<file path="config.mk">
export PLATFORM = ihp-sg13g2
export DESIGN_NAME = reaction_scoreboard
export DESIGN_NICKNAME = d
export VERILOG_FILES = /design/src/rtl/reaction_scoreboard.sv
export SDC_FILE = /design/constraint.sdc
export NUM_CORES = 1
export LEC_CHECK = 0
export BUFFER_PORTS_ARGS = -buffer_cell sg13g2_buf_2
export CAP_MARGIN = 20
export CORE_ASPECT_RATIO = 0.8
export CORE_MARGIN = 22
export CORE_UTILIZATION = 55
export CTS_CLUSTER_DIAMETER = 40
export DETAILED_ROUTE_END_ITERATION = 7
export GPL_TIMING_DRIVEN = 0
export PLACE_DENSITY_LB_ADDON = 0.15
export REMOVE_ABC_BUFFERS = 1
export SLEW_MARGIN = 20
export SYNTH_ARGS = -nofsm -noshare
export SYNTH_HDL_FRONTEND = slang
export SYNTH_SLANG_ARGS = --single-unit
</file>
<file path="constraint.sdc">
create_clock -name clk -period 1.7 [get_ports clk]
set_input_delay 0.085 -clock clk [delete_from_list [all_inputs] [get_ports clk]]
set_output_delay 0.085 -clock clk [all_outputs]
set_load 0.005 [all_outputs]
</file>
<file path="src/rtl/reaction_scoreboard.sv">
`default_nettype none
// ============================================================================
// Module      : reaction_scoreboard
// Description : Score keeper for the N-player reaction game. It handles round
//               open/lockout, per-player BCD scores with reward and penalty,
//               an optional win threshold and a game-over freeze.
// Revision    : 1.0 - initial release
// ============================================================================
module reaction_scoreboard #(
    parameter int N_PLAYERS     = 2,
    parameter int DIGITS        = 2,
    parameter int SYM_W         = 2,
    parameter int TARGET_SYMBOL = 3,
    parameter bit WRAP          = 1'b1,
    parameter bit PENALTY       = 1'b1,
    parameter int WIN_SCORE     = 0
) (
    input  logic                          clk,
    input  logic                          clr,
    input  logic [SYM_W-1:0]              symbol,
    input  logic                          sym_valid,
    input  logic [N_PLAYERS-1:0]          btn,
    input  logic                          score_clear,
    output logic [N_PLAYERS*DIGITS*4-1:0] scores,
    output logic                          round_open,
    output logic [2:0]                    round_winner,
    output logic                          round_done,
    output logic                          game_over,
    output logic [2:0]                    winner_id
);

    localparam int SW        = DIGITS * 4;
    localparam int MAX_SCORE = (10 ** DIGITS) - 1;

    // Decimal to packed BCD, evaluated at elaboration for the win threshold.
    function automatic logic [SW-1:0] to_bcd(input int value);
        logic [SW-1:0] r;
        int            v;
        r = '0;
        v = value;
        for (int d = 0; d < DIGITS; d++) begin
            r[d*4 +: 4] = 4'(v % 10);
            v = v / 10;
        end
        return r;
    endfunction

    localparam logic [SW-1:0] WIN_BCD = to_bcd(WIN_SCORE);

    // Elaboration-time sanity checks on the configuration.
    generate
        if (WIN_SCORE < 0 || WIN_SCORE > MAX_SCORE) begin : g_bad_win_score
            $error("reaction_scoreboard: WIN_SCORE does not fit in DIGITS BCD digits");
        end
        if (N_PLAYERS < 1 || N_PLAYERS > 8) begin : g_bad_players
            $error("reaction_scoreboard: N_PLAYERS must be 1..8");
        end
        if (DIGITS < 1 || DIGITS > 4) begin : g_bad_digits
            $error("reaction_scoreboard: DIGITS must be 1..4");
        end
    endgenerate

    // BCD +1 with ripple carry; a carry out of the top digit means the value
    // was all nines, so either wrap to zero or keep the original value.
    function automatic logic [SW-1:0] bcd_inc(input logic [SW-1:0] v);
        logic [SW-1:0] r;
        logic          carry;
        r     = v;
        carry = 1'b1;
        for (int d = 0; d < DIGITS; d++) begin
            if (carry) begin
                if (r[d*4 +: 4] == 4'd9) begin
                    r[d*4 +: 4] = 4'd0;
                end else begin
                    r[d*4 +: 4] = r[d*4 +: 4] + 4'd1;
                    carry       = 1'b0;
                end
            end
        end
        if (carry) begin
            r = WRAP ? '0 : v;
        end
        return r;
    endfunction

    // BCD -1 with borrow, saturating at zero.
    function automatic logic [SW-1:0] bcd_dec(input logic [SW-1:0] v);
        logic [SW-1:0] r;
        logic          borrow;
        r      = v;
        borrow = 1'b1;
        if (v == '0) begin
            borrow = 1'b0;
        end
        for (int d = 0; d < DIGITS; d++) begin
            if (borrow) begin
                if (r[d*4 +: 4] == 4'd0) begin
                    r[d*4 +: 4] = 4'd9;
                end else begin
                    r[d*4 +: 4] = r[d*4 +: 4] - 4'd1;
                    borrow      = 1'b0;
                end
            end
        end
        return r;
    endfunction

    typedef enum logic [1:0] {
        ST_IDLE   = 2'd0,
        ST_OPEN   = 2'd1,
        ST_LOCKED = 2'd2,
        ST_OVER   = 2'd3
    } state_t;

    state_t                          state_q, state_d;
    logic [N_PLAYERS*SW-1:0]         scores_q, scores_d;
    logic [SYM_W-1:0]                sym_q, sym_d;
    logic [N_PLAYERS-1:0]            btn_q, btn_d;
    logic [2:0]                      round_winner_q, round_winner_d;
    logic                            round_done_q, round_done_d;
    logic [2:0]                      winner_id_q, winner_id_d;

    logic [N_PLAYERS-1:0]            press;
    logic [2:0]                      press_idx;
    logic [SW-1:0]                   cur_score;
    logic [SW-1:0]                   new_score;

    // Rising-edge detect on the buttons and pick the lowest-index presser.
    always_comb begin
        btn_d     = btn;
        press     = btn & ~btn_q;
        press_idx = 3'd0;
        for (int i = N_PLAYERS - 1; i >= 0; i--) begin
            if (press[i]) begin
                press_idx = 3'(i);
            end
        end
    end

    // Next-state, scoring and win detection.
    always_comb begin
        state_d        = state_q;
        scores_d       = scores_q;
        sym_d          = sym_q;
        round_winner_d = round_winner_q;
        round_done_d   = 1'b0;
        winner_id_d    = winner_id_q;
        cur_score      = '0;

        for (int i = 0; i < N_PLAYERS; i++) begin
            if (3'(i) == press_idx) begin
                cur_score = scores_q[i*SW +: SW];
            end
        end

        if (sym_q == SYM_W'(TARGET_SYMBOL)) begin
            new_score = bcd_inc(cur_score);
        end else if (PENALTY) begin
            new_score = bcd_dec(cur_score);
        end else begin
            new_score = cur_score;
        end

        if (score_clear) begin
            // Clear outranks every other event in the same cycle.
            scores_d    = '0;
            winner_id_d = 3'd0;
            state_d     = ST_IDLE;
        end else begin
            case (state_q)
                ST_IDLE, ST_LOCKED: begin
                    if (sym_valid) begin
                        sym_d   = symbol;
                        state_d = ST_OPEN;
                    end
                end
                ST_OPEN: begin
                    if (sym_valid) begin
                        // A new symbol restarts the round; a coincident
                        // press is swallowed by the edge detector.
                        sym_d = symbol;
                    end else if (|press) begin
                        for (int i = 0; i < N_PLAYERS; i++) begin
                            if (3'(i) == press_idx) begin
                                scores_d[i*SW +: SW] = new_score;
                            end
                        end
                        round_winner_d = press_idx;
                        round_done_d   = 1'b1;
                        state_d        = ST_LOCKED;
                        if (WIN_SCORE != 0 && new_score == WIN_BCD) begin
                            state_d     = ST_OVER;
                            winner_id_d = press_idx;
                        end
                    end
                end
                ST_OVER: begin
                    // Frozen until score_clear or clr.
                end
                default: begin
                    state_d = ST_IDLE;
                end
            endcase
        end
    end

    // State and datapath registers; buttons preset high so a held button
    // is not seen as a press when reset releases.
    always_ff @(posedge clk or posedge clr) begin
        if (clr) begin
            state_q        <= ST_IDLE;
            scores_q       <= '0;
            sym_q          <= '0;
            btn_q          <= '1;
            round_winner_q <= 3'd0;
            round_done_q   <= 1'b0;
            winner_id_q    <= 3'd0;
        end else begin
            state_q        <= state_d;
            scores_q       <= scores_d;
            sym_q          <= sym_d;
            btn_q          <= btn_d;
            round_winner_q <= round_winner_d;
            round_done_q   <= round_done_d;
            winner_id_q    <= winner_id_d;
        end
    end

    assign scores       = scores_q;
    assign round_open   = (state_q == ST_OPEN);
    assign game_over    = (state_q == ST_OVER);
    assign round_winner = round_winner_q;
    assign round_done   = round_done_q;
    assign winner_id    = winner_id_q;

endmodule
`default_nettype wire
</file>
==> flow_metrics.env, run 1 <==
export IMPL_status="finished, final reports clean"
export IMPL_crit_path_end_kind="flip-flop"
export IMPL_layout_drive_gt1_share_pct=15.8
export IMPL_critPathKind="reg2reg"
export IMPL_finalMaxSlewViolations=0
export IMPL_dr_pass1_iters=4
export IMPL_clock_sinks=24
export IMPL_path_cells="and2_1, buf_1, nor2_2, buf_2, buf_2, a21oi_1, nand3_1, a21o_1, nand3_1"
export IMPL_switchingPower_mw=0.254
export IMPL_numCtsBuffers=5
export IMPL_combPwrFrac_pct=18.3
export IMPL_ys_ff_latch=24
export IMPL_antenna_cells=0
export IMPL_min_period_ns=1.59
export IMPL_antenna_found_initial=0
export IMPL_initial_core_util_pct=56.8
export IMPL_skew_ns=0.00192
export IMPL_drc=0
export IMPL_antenna_left=0
export IMPL_fp_row_count=18
export IMPL_root_buffer="buf_4"
export IMPL_rsz0062_at_grt="false"
export IMPL_dr_total_vias=1854
export IMPL_p_sw_share_pct=20.1
export IMPL_grt_pass1_wl_mm=11.9
export IMPL_cpPeakStageDelay_ns=0.23
export IMPL_yosys_area_top_type_share_pct=34.8
export IMPL_min_period_over_period_pct=93.5
export IMPL_clk_path_buf_depth=2
export IMPL_hold_viol=0
export IMPL_dp_hpwl_mm=6.07
export IMPL_dr_wl_metal3_mm=3.59
export IMPL_drt_iter0_markers=117
export IMPL_synth_area_leaders="dfrbpq_1, mux2_1, o21ai_1"
export IMPL_place_congestion=0.498
export IMPL_first_global_vias=1899
export IMPL_p_leak_nw=153
export IMPL_critPathMaxFanout=8
export IMPL_htreeDepth=2
export IMPL_synthTopCellsByCount="o21ai_1, dfrbpq_1, nor2_1"
export IMPL_die_h_um=114
export IMPL_clkPwrFrac_pct=17.3
export IMPL_wl_per_cell_um=26.3
export IMPL_routed_via_density=6.51
export IMPL_layout_nets=295
export IMPL_grt_total_usage_pct=7.06
export IMPL_intPower_mw=1.01
export IMPL_wl_metal4_um=382
export IMPL_core_area_um2=5940
export IMPL_syn_inst=238
export IMPL_syn2layout_area_growth_pct=11.0
export IMPL_syn_cell_area_um2=3380
export IMPL_drv_cap=0
export IMPL_ys_seq_area_share_pct=34.8
export IMPL_clock_latency_ns=0.19
export IMPL_wl_metal2_mm=3.50
export IMPL_crit_required_ns=1.77
export IMPL_grt_max_degree=9
export IMPL_crit_path_start_kind="flip-flop"
export IMPL_die_area_um2=15000
export IMPL_cp_arrival_ns=1.66
export IMPL_tightest_slew_ns=0.254
export IMPL_p_total_mw=1.26
export IMPL_powerDensity_nw_per_um2=337
export IMPL_hold_path_class="in2reg"
export IMPL_synth_most_common_cell="o21ai_1"
export IMPL_drv_fanout=0
export IMPL_io_pins=33
export IMPL_taps=0
export IMPL_grt_ovfl_total=0
export IMPL_slew_headroom_pct=89.9
export IMPL_vdd_ir_drop_worst_mv=3.09
export IMPL_clk_pin_slew_ns=0.04
export IMPL_finalSetupViolCount=0
export IMPL_slowest_stage="nand3_1"
export IMPL_yosys_warnings=1
export IMPL_port_buffers=27
export IMPL_p_seq_share_pct=64.4
export IMPL_syn_area_per_cell_um2=14.2
export IMPL_wirelength_mm=7.49
export IMPL_cts_tree="done"
export IMPL_synth_cell_types=33
export IMPL_hold_ws_ns=0.0130
export IMPL_die_w_um=132
export IMPL_synthFlopType="dfrbpq_1"
export IMPL_fmax_mhz=629
export IMPL_synth_top_cell_by_area="dfrbpq_1"
-- power groups by stage --
stage	Clock [mW]	Sequential [mW]	Combinational, mW
finish	0.218	0.815	0.231
global route	0.245	0.817	0.254
floorplan	0	0.829	0.138
detailed placement	0	0.824	0.227
CTS	0.228	0.815	0.229
global placement	0	0.839	0.192
-- sequential cells by signal (all words and copies together), names as in the netlist --
signal,cells
scores,16
sym_q,2
state_q,2
round_winner,1
round_done,1
btn_q,2
-- placed cells by master (no fill, tap or decap), types with 4 or more instances in the layout --
master,netlist,routed
mux2_1,13,13
nand2b_1,11,11
a21oi_1,10,10
nand3_1,15,15
buf_1,9,23
mux2_2,4,4
nor4_1,7,7
nand2_1,14,14
nor3_1,6,6
nand2_2,4,4
nor2_1,17,17
and3_1,4,4
a221oi_1,5,5
buf_2,2,30
and2_1,6,6
inv_1,14,14
a21o_1,10,10
a22oi_1,5,5
nand4_1,4,4
buf_4,1,5
tielo,1,5
or2_1,4,4
o21ai_1,25,25
dfrbpq_1,24,24
nor2b_1,8,8
-- metal layers --
| layer | up-vias | GRT usage (%) | part of all wire (%) |
|---|---|---|---|
| Metal1 | 954 | - | - |
| Metal2 | 836 | 16.6 | 47 |
| Metal3 | 62 | 12.1 | 48 |
| Metal4 | 2 | 0.130 | 5.1 |
| Metal5 | - | 0 | 0.12 |
-- cell families (layout without fill, tap and decap cells) --
| kind of cell | count (synthesis) | count (layout) | synth area share (%) |
|---|---|---|---|
| and+or+nand+nor | 109 | 109 | 30.2 |
| AOI/OAI and AO/OA | 55 | 55 | 16.9 |
| buffers and inverters | 29 | 72 | 7.25 |
| DFF | 24 | 24 | 34.8 |
| muxes | 17 | 17 | 9.35 |
| xor gates and xnor gates | 3 | 3 | 1.29 |
| other | 1 | 5 | 0.215 |
-- path summary, 6_finish.rpt --
path	startpoint	end	slack (ns)	depth (start not counted)
setup / recovery	btn_q[0]	scores[13]	0.11	9
hold / removal	btn[0]	btn_q[0]	0.01	2
setup reg to reg	btn_q[0]	scores[13]	0.11	9
hold reg to reg	state_q[1]	state_q[1]	0.31	2
max in group asynchronous	clr	scores[3]	1.12	4
min in group asynchronous	clr	sym_q[1]	0.28	3
-- through the flow --
| stage | cell area, um^2 | instances | setup TNS (ns) | utilization (%) | setup WS (ns) |
|---|---|---|---|---|---|
| floorplan | 3240 | 227 | 0 | - | 0.413 |
| global placement | 3480 | 254 | 0 | 58.6 | 0.160 |
| detailed placement | 3670 | 280 | -0.00461 | 61.8 | -0.00461 |
| CTS | 3750 | 285 | 0 | 63.0 | 0.0387 |
| global route | 3750 | 285 | 0 | 63.1 | 0.0279 |
| finish | 3750 | 285 | 0 | 63.1 | 0.111 |
-- repair_timing --
action | in CTS | in global routing
hold buffers | 0 | 0
setup buffers | 0 | 0
resized for setup | 1 | 2
setup endpoints to repair | 1 | 6
-- area by class of cell --
| class | instances | area, um^2 |
|---|---|---|
| tie cells | 5 | 36.3 |
| fillers | 330 | 2190 |
| inverters | 14 | 76.2 |
| multi-input cells | 184 | 1950 |
| clock buffers | 5 | 72.6 |
| repair buffers | 53 | 439 |
| flip-flops and latches | 24 | 1180 |
-- critical path: cells and delay by family, from the launching register on --
kind	cells	cell delay [ns]
flip-flops	1	0.18
buffers and inverters	3	0.48
AND/OR/NAND/NOR	4	0.47
AO/OA/AOI/OAI	2	0.33
(Power assumes the default switching activity.)
==> inputs of run 2 (changes only) <==
CELL_PAD_IN_SITES_DETAIL_PLACEMENT = 2   (was unset)
CELL_PAD_IN_SITES_GLOBAL_PLACEMENT = 2   (was unset)
CORE_UTILIZATION = 36   (was 55)
HOLD_SLACK_MARGIN = 0.08   (was unset)
==> run 2 against run 1 <==
Non-clock buffer count is 6 higher; combinational power is 7% higher; wire length rose by 31%; total power up 3.1%; global-route usage fell by 0.51 points; die area up 32%; critical endpoint is now scores[5]; highest routed layer unchanged.
==> flow_metrics.env, run 2 (synthesis results as in run 1) <==
export IMPL_status="finished, final reports clean"
export IMPL_place_congestion=0.490
export IMPL_hold_path_class="in2reg"
export IMPL_port_buffers=27
export IMPL_drv_fanout=0
export IMPL_root_buffer="buf_4"
export IMPL_die_w_um=152
export IMPL_antenna_left=0
export IMPL_tightest_slew_ns=0.260
export IMPL_fmax_mhz=601
export IMPL_worst_slack_ns=0.0367
export IMPL_slew_headroom_pct=89.6
export IMPL_layout_commonest_cell="buf_2"
export IMPL_crit_path_end_kind="flip-flop"
export IMPL_min_period_over_period_pct=97.8
export IMPL_wirelength_mm=9.77
export IMPL_largest_reg_flops=16
export IMPL_crit_path_start_kind="flip-flop"
export IMPL_hold_viol=0
export IMPL_dr_total_vias=1898
export IMPL_grt_max_degree=9
export IMPL_drt_iter0_markers=107
export IMPL_taps=0
export IMPL_fp_row_count=22
export IMPL_metal4_usage_pct=0
export IMPL_wl_per_cell_um=33.6
export IMPL_core_area_um2=8980
export IMPL_crit_required_ns=1.78
export IMPL_drc=0
export IMPL_grt_total_usage_pct=6.54
export IMPL_drv_cap=0
export IMPL_cts_tree="done"
export IMPL_powerDensity_nw_per_um2=339
export IMPL_cp_arrival_ns=1.74
export IMPL_grt_ovfl_total=0
export IMPL_critPathKind="reg2reg"
export IMPL_initial_core_util_pct=37.6
export IMPL_skew_ns=0.00722
export IMPL_antenna_cells=0
export IMPL_timing_reg2reg_setup_slack_ns=0.04
export IMPL_numCtsBuffers=5
export IMPL_metal3_usage_pct=11.5
export IMPL_dp_hpwl_mm=7.74
export IMPL_min_period_ns=1.66
export IMPL_htreeDepth=2
export IMPL_first_global_vias=2108
export IMPL_p_leak_nw=329
export IMPL_layout_drive_gt1_share_pct=16.2
export IMPL_vdd_ir_drop_worst_mv=2.67
export IMPL_final_cell_mix="buf_2, o21ai_1, dfrbpq_1"
export IMPL_placed_cells=280
export IMPL_hold_ws_ns=0.0868
export IMPL_io_pins=33
export IMPL_grt_busiest_layer="Metal2"
export IMPL_cpPeakStageDelay_ns=0.22
export IMPL_antenna_found_initial=0
export IMPL_die_area_um2=19900
export IMPL_die_h_um=131
export IMPL_critPathMaxFanout=8
export IMPL_clock_latency_ns=0.20
export IMPL_place_ws_ns=-0.118
export IMPL_finalSetupViolCount=0
export IMPL_clk_path_buf_depth=2
export IMPL_dr_pass1_iters=4
export IMPL_slowest_stage="buf_1"
export IMPL_grt_util_metal2_pct=15.0
export IMPL_clock_sinks=24
export IMPL_final_cells=291
export IMPL_p_total_mw=1.30
export IMPL_syn2layout_area_growth_pct=13.8
export IMPL_clk_pin_slew_ns=0.05
export IMPL_path_cells="and2_1, buf_1, nor2_2, buf_2, buf_2, a21o_1, nand3_1, buf_4, nand4_1, nand3_1"
export IMPL_layout_nets=301
export IMPL_routed_via_density=6.52
export IMPL_finalMaxSlewViolations=0
export IMPL_grt_pass1_wl_mm=14.8
run 2: cell types whose count changed in the layout (fill, tap and decap cells not counted):
cell,change
buf_4,+2
dlygate4sd3_1,+4
run 2: through the flow:
stage	utilization, %	TNS, ns	instance area (um^2)
2_1_floorplan	-	0	3240
3_3_place_gp	38.8	0	3480
3_5_place_dp	40.9	-0.299	3670
4_1_cts	42.5	0	3810
5_1_grt	42.8	-0.0286	3840
6_report	42.8	0	3840
run 2: worst paths after layout:
path | cells past startpoint | from | endpoint
max | 10 | btn_q[0] | scores[5]
min | 2 | sym_valid | state_q[1]
max reg2reg | 10 | btn_q[0] | scores[5]
min reg2reg | 2 | state_q[1] | state_q[1]
max in group asynchronous | 4 | clr | scores[3]
min in group asynchronous | 3 | clr | sym_q[1]
run 2: power by group:
group	switching (mW)	internal (mW)	total [mW]
logic	0.139	0.108	0.247
registers	0.0175	0.798	0.816
clock network	0.133	0.109	0.242
run 2: repair_timing:
action	4_1_cts	5_1_grt
hold buffers	4	0
endpoints found under the hold margin	4	0
setup buffers	0	2
cloned	0	0
resized for setup	2	1
pin swaps	0	1
endpoints found under the setup margin	7	10
run 2: metal layers:
layer / part of all wire (%) / wire (um)
Metal2: 50 / 4900
Metal4: 0.41 / 40
Metal3: 49 / 4820
Metal5: 0.11 / 11
run 2: area by class of cell:
class	count	area [um^2]
clock buffers	5	72.6
inverters	14	76.2
fillers	623	5140
multi-input cells	184	1950
tie cells	5	36.3
flip-flops and latches	24	1180
repair buffers	59	533
run 2: worst max-delay path, delay by kind of cell (launching register included):
family | cells | cell delay (ns)
buffers and inverters | 4 | 0.62
AO/OA/AOI/OAI | 1 | 0.20
AND/OR/NAND/NOR | 5 | 0.53
flip-flops | 1 | 0.19
==> inputs of run 3 (changes only) <==
ABC_AREA = 1   (was unset)
CAP_MARGIN = 0   (was 20)
CORE_UTILIZATION = 34   (was 36)
==> run 3 against run 2 <==
Register-to-register slack gained 0.098 ns; hold slack gained 0.0040 ns; flip-flop and latch count is the same; maximum frequency increased by 6.3%; setup slack better by 0.098 ns; non-clock buffer count down 7; clock skew is 0.00077 ns higher; global-route usage fell by 0.60 points; first-iteration DRC count decreased by 57%; critical path depth up 4; sequential share of layout area increased by 4.4 points; total power increased by 9.8%; critical path type unchanged.
==> flow_metrics.env, run 3 <==
export IMPL_vdd_ir_drop_worst_mv=5.65
export IMPL_syn_area_per_cell_um2=12.8
export IMPL_p_sw_share_pct=24.9
export IMPL_final_cell_mix="nand2_1, buf_2, nand3_1"
export IMPL_fillers=584
export IMPL_core_area_um2=8080
export IMPL_placed_cells=256
export IMPL_fmax_mhz=639
export IMPL_critPathKind="reg2reg"
export IMPL_finalSetupViolCount=0
export IMPL_powerDensity_nw_per_um2=426
export IMPL_yosys_area_top_type_share_pct=41.4
export IMPL_min_period_over_period_pct=92.1
export IMPL_synth_area_leaders="dfrbpq_1, nand2_1, nand3_1"
export IMPL_combPwrFrac_pct=22.7
export IMPL_switchingPower_mw=0.357
export IMPL_hold_path_end="state_q[0]"
export IMPL_grt_max_degree=9
export IMPL_grt_total_usage_pct=5.94
export IMPL_clock_latency_ns=0.20
export IMPL_layout_nets=283
export IMPL_clk_path_buf_depth=2
export IMPL_place_ws_ns=-0.283
export IMPL_grt_pass1_wl_mm=11.9
export IMPL_synth_top_cell_by_area="dfrbpq_1"
export IMPL_die_h_um=126
export IMPL_routed_via_density=5.56
export IMPL_wirelength_mm=7.87
export IMPL_synth_cell_types=25
export IMPL_rsz0062_at_grt="false"
export IMPL_antenna_cells=0
export IMPL_port_buffers=27
export IMPL_syn2layout_area_growth_pct=18.5
export IMPL_ys_seq_area_share_pct=41.4
export IMPL_cts_tree="done"
export IMPL_die_w_um=146
export IMPL_initial_core_util_pct=35.1
export IMPL_synthTopCellsByCount="nand2_1, nand3_1, dfrbpq_1"
export IMPL_holdCritStartpoint="sym_valid"
export IMPL_syn_inst=221
export IMPL_finalMaxSlewViolations=0
export IMPL_drv_fanout=0
export IMPL_clock_sinks=24
export IMPL_drt_iter0_markers=46
export IMPL_numCtsBuffers=5
export IMPL_hold_viol=0
export IMPL_p_total_mw=1.43
export IMPL_dr_total_vias=1519
export IMPL_skew_ns=0.00799
export IMPL_clk_pin_slew_ns=0.05
export IMPL_dr_pass1_iters=4
export IMPL_hold_path_cell_count=3
export IMPL_ff2ff_path_depth=14
export IMPL_setup_tns_final_ns=0
export IMPL_synthFlopType="dfrbpq_1"
export IMPL_yosys_warnings=1
export IMPL_status="finished, final reports clean"
export IMPL_layout_drive_gt1_share_pct=24.9
export IMPL_cp_arrival_ns=1.64
export IMPL_crit_path_end_kind="flip-flop"
export IMPL_crit_path_start_kind="flip-flop"
export IMPL_taps=0
export IMPL_post_route_cell_area_um2=3360
export IMPL_intPower_mw=1.07
export IMPL_antenna_found_initial=0
export IMPL_hold_ws_ns=0.0908
export IMPL_worst_slack_ns=0.135
export IMPL_tightest_slew_ns=0.358
export IMPL_reg2reg_to="scores[4]"
export IMPL_clkPwrFrac_pct=16.7
export IMPL_antenna_left=0
export IMPL_synth_most_common_cell="nand2_1"
export IMPL_timing_reg2reg_setup_slack_ns=0.13
export IMPL_min_period_ns=1.57
export IMPL_root_buffer="buf_4"
export IMPL_syn_cell_area_um2=2840
export IMPL_p_seq_share_pct=60.6
export IMPL_p_leak_nw=299
export IMPL_die_area_um2=18400
export IMPL_largest_reg_flops=16
export IMPL_hold_path_class="in2reg"
export IMPL_io_pins=33
export IMPL_drv_cap=0
export IMPL_wl_per_cell_um=28.8
export IMPL_layout_commonest_cell="nand2_1"
export IMPL_dp_hpwl_mm=6.08
export IMPL_final_core_util_pct=41.6
export IMPL_slew_headroom_pct=85.7
export IMPL_drc=0
export IMPL_final_cells=273
export IMPL_placed_area_um2=3120
export IMPL_r2r_start="btn_q[1]"
export IMPL_place_congestion=0.493
export IMPL_htreeDepth=2
export IMPL_first_global_vias=1697
export IMPL_grt_ovfl_total=0
export IMPL_critPathMaxFanout=8
export IMPL_fp_row_count=21
export IMPL_ys_ff_latch=24
export IMPL_crit_required_ns=1.78
[run 3: cell type report]
cell class / count / area (um^2) / share of cell area [%]
Inverter: 24 / 140 / 4.16
Timing Repair Buffer: 52 / 488 / 14.5
Multi-Input combinational cell: 163 / 1450 / 43.1
Tie cell: 5 / 36.3 / 1.08
Clock buffer: 5 / 72.6 / 2.16
Sequential cell: 24 / 1180 / 35.0
[run 3: cell families (layout without fill, tap and decap cells)]
kind of cell | count (synthesis) | in the layout | share of synthesized area (%)
and+or+nand+nor | 137 | 137 | 41.0
buffers and inverters | 33 | 81 | 7.86
DFF | 24 | 24 | 41.4
AOI/OAI and AO/OA | 22 | 22 | 7.16
xor gates and xnor gates | 2 | 2 | 1.02
muxes | 2 | 2 | 1.28
other | 1 | 5 | 0.256
[run 3: power groups by stage]
| stage | logic, mW | clock network [mW] | registers [mW] |
|---|---|---|---|
| 2_1_floorplan | 0.180 | 0 | 0.873 |
| 3_3_place_gp | 0.281 | 0 | 0.877 |
| 3_5_place_dp | 0.301 | 0 | 0.879 |
| 4_1_cts | 0.309 | 0.244 | 0.869 |
| 5_1_grt | 0.365 | 0.266 | 0.873 |
| 6_report | 0.325 | 0.239 | 0.868 |
[run 3: worst max-delay path: stages (launching register included)]
cell and delay (ns):
dfrbpq_1 0.20, nand2_2 0.08, inv_4 0.05, buf_4 0.13
nand2_2 0.08, buf_2 0.11, nand2_1 0.05, nand2_2 0.10
nor2_2 0.12, nand2_1 0.07, nand2_1 0.07, nor2_2 0.08
o21ai_1 0.13, nand3_1 0.13, nand2_1 0.05
[run 3: worst max-delay path by stage]
stage	cells after the start	startpoint	slack, ns	end
after floorplan	12	btn_q[0]	0.48	scores[7]
after global placement	11	btn_q[0]	0.09	scores[14]
after detailed placement	14	btn_q[1]	-0.28	scores[10]
after CTS	14	btn_q[1]	0.07	scores[12]
after global routing	16	btn_q[1]	0.0009	scores[13]
final	14	btn_q[1]	0.13	scores[4]
[run 3: per-layer routing]
layer   track usage (%)  vias up  wire, um
Metal1                -      815         -
Metal2             15.2      690      4400
Metal3             9.29       14      3410
Metal4                0        0        54
Metal5                0        -         0
[run 3: repair_timing]
action | CTS | global route
resized for setup | 5 | 7
endpoints found under the hold margin | 3 | 0
cloned | 0 | 0
pin swaps | 0 | 6
hold buffers | 3 | 0
setup buffers | 1 | 8
endpoints found under the setup margin | 16 | 12
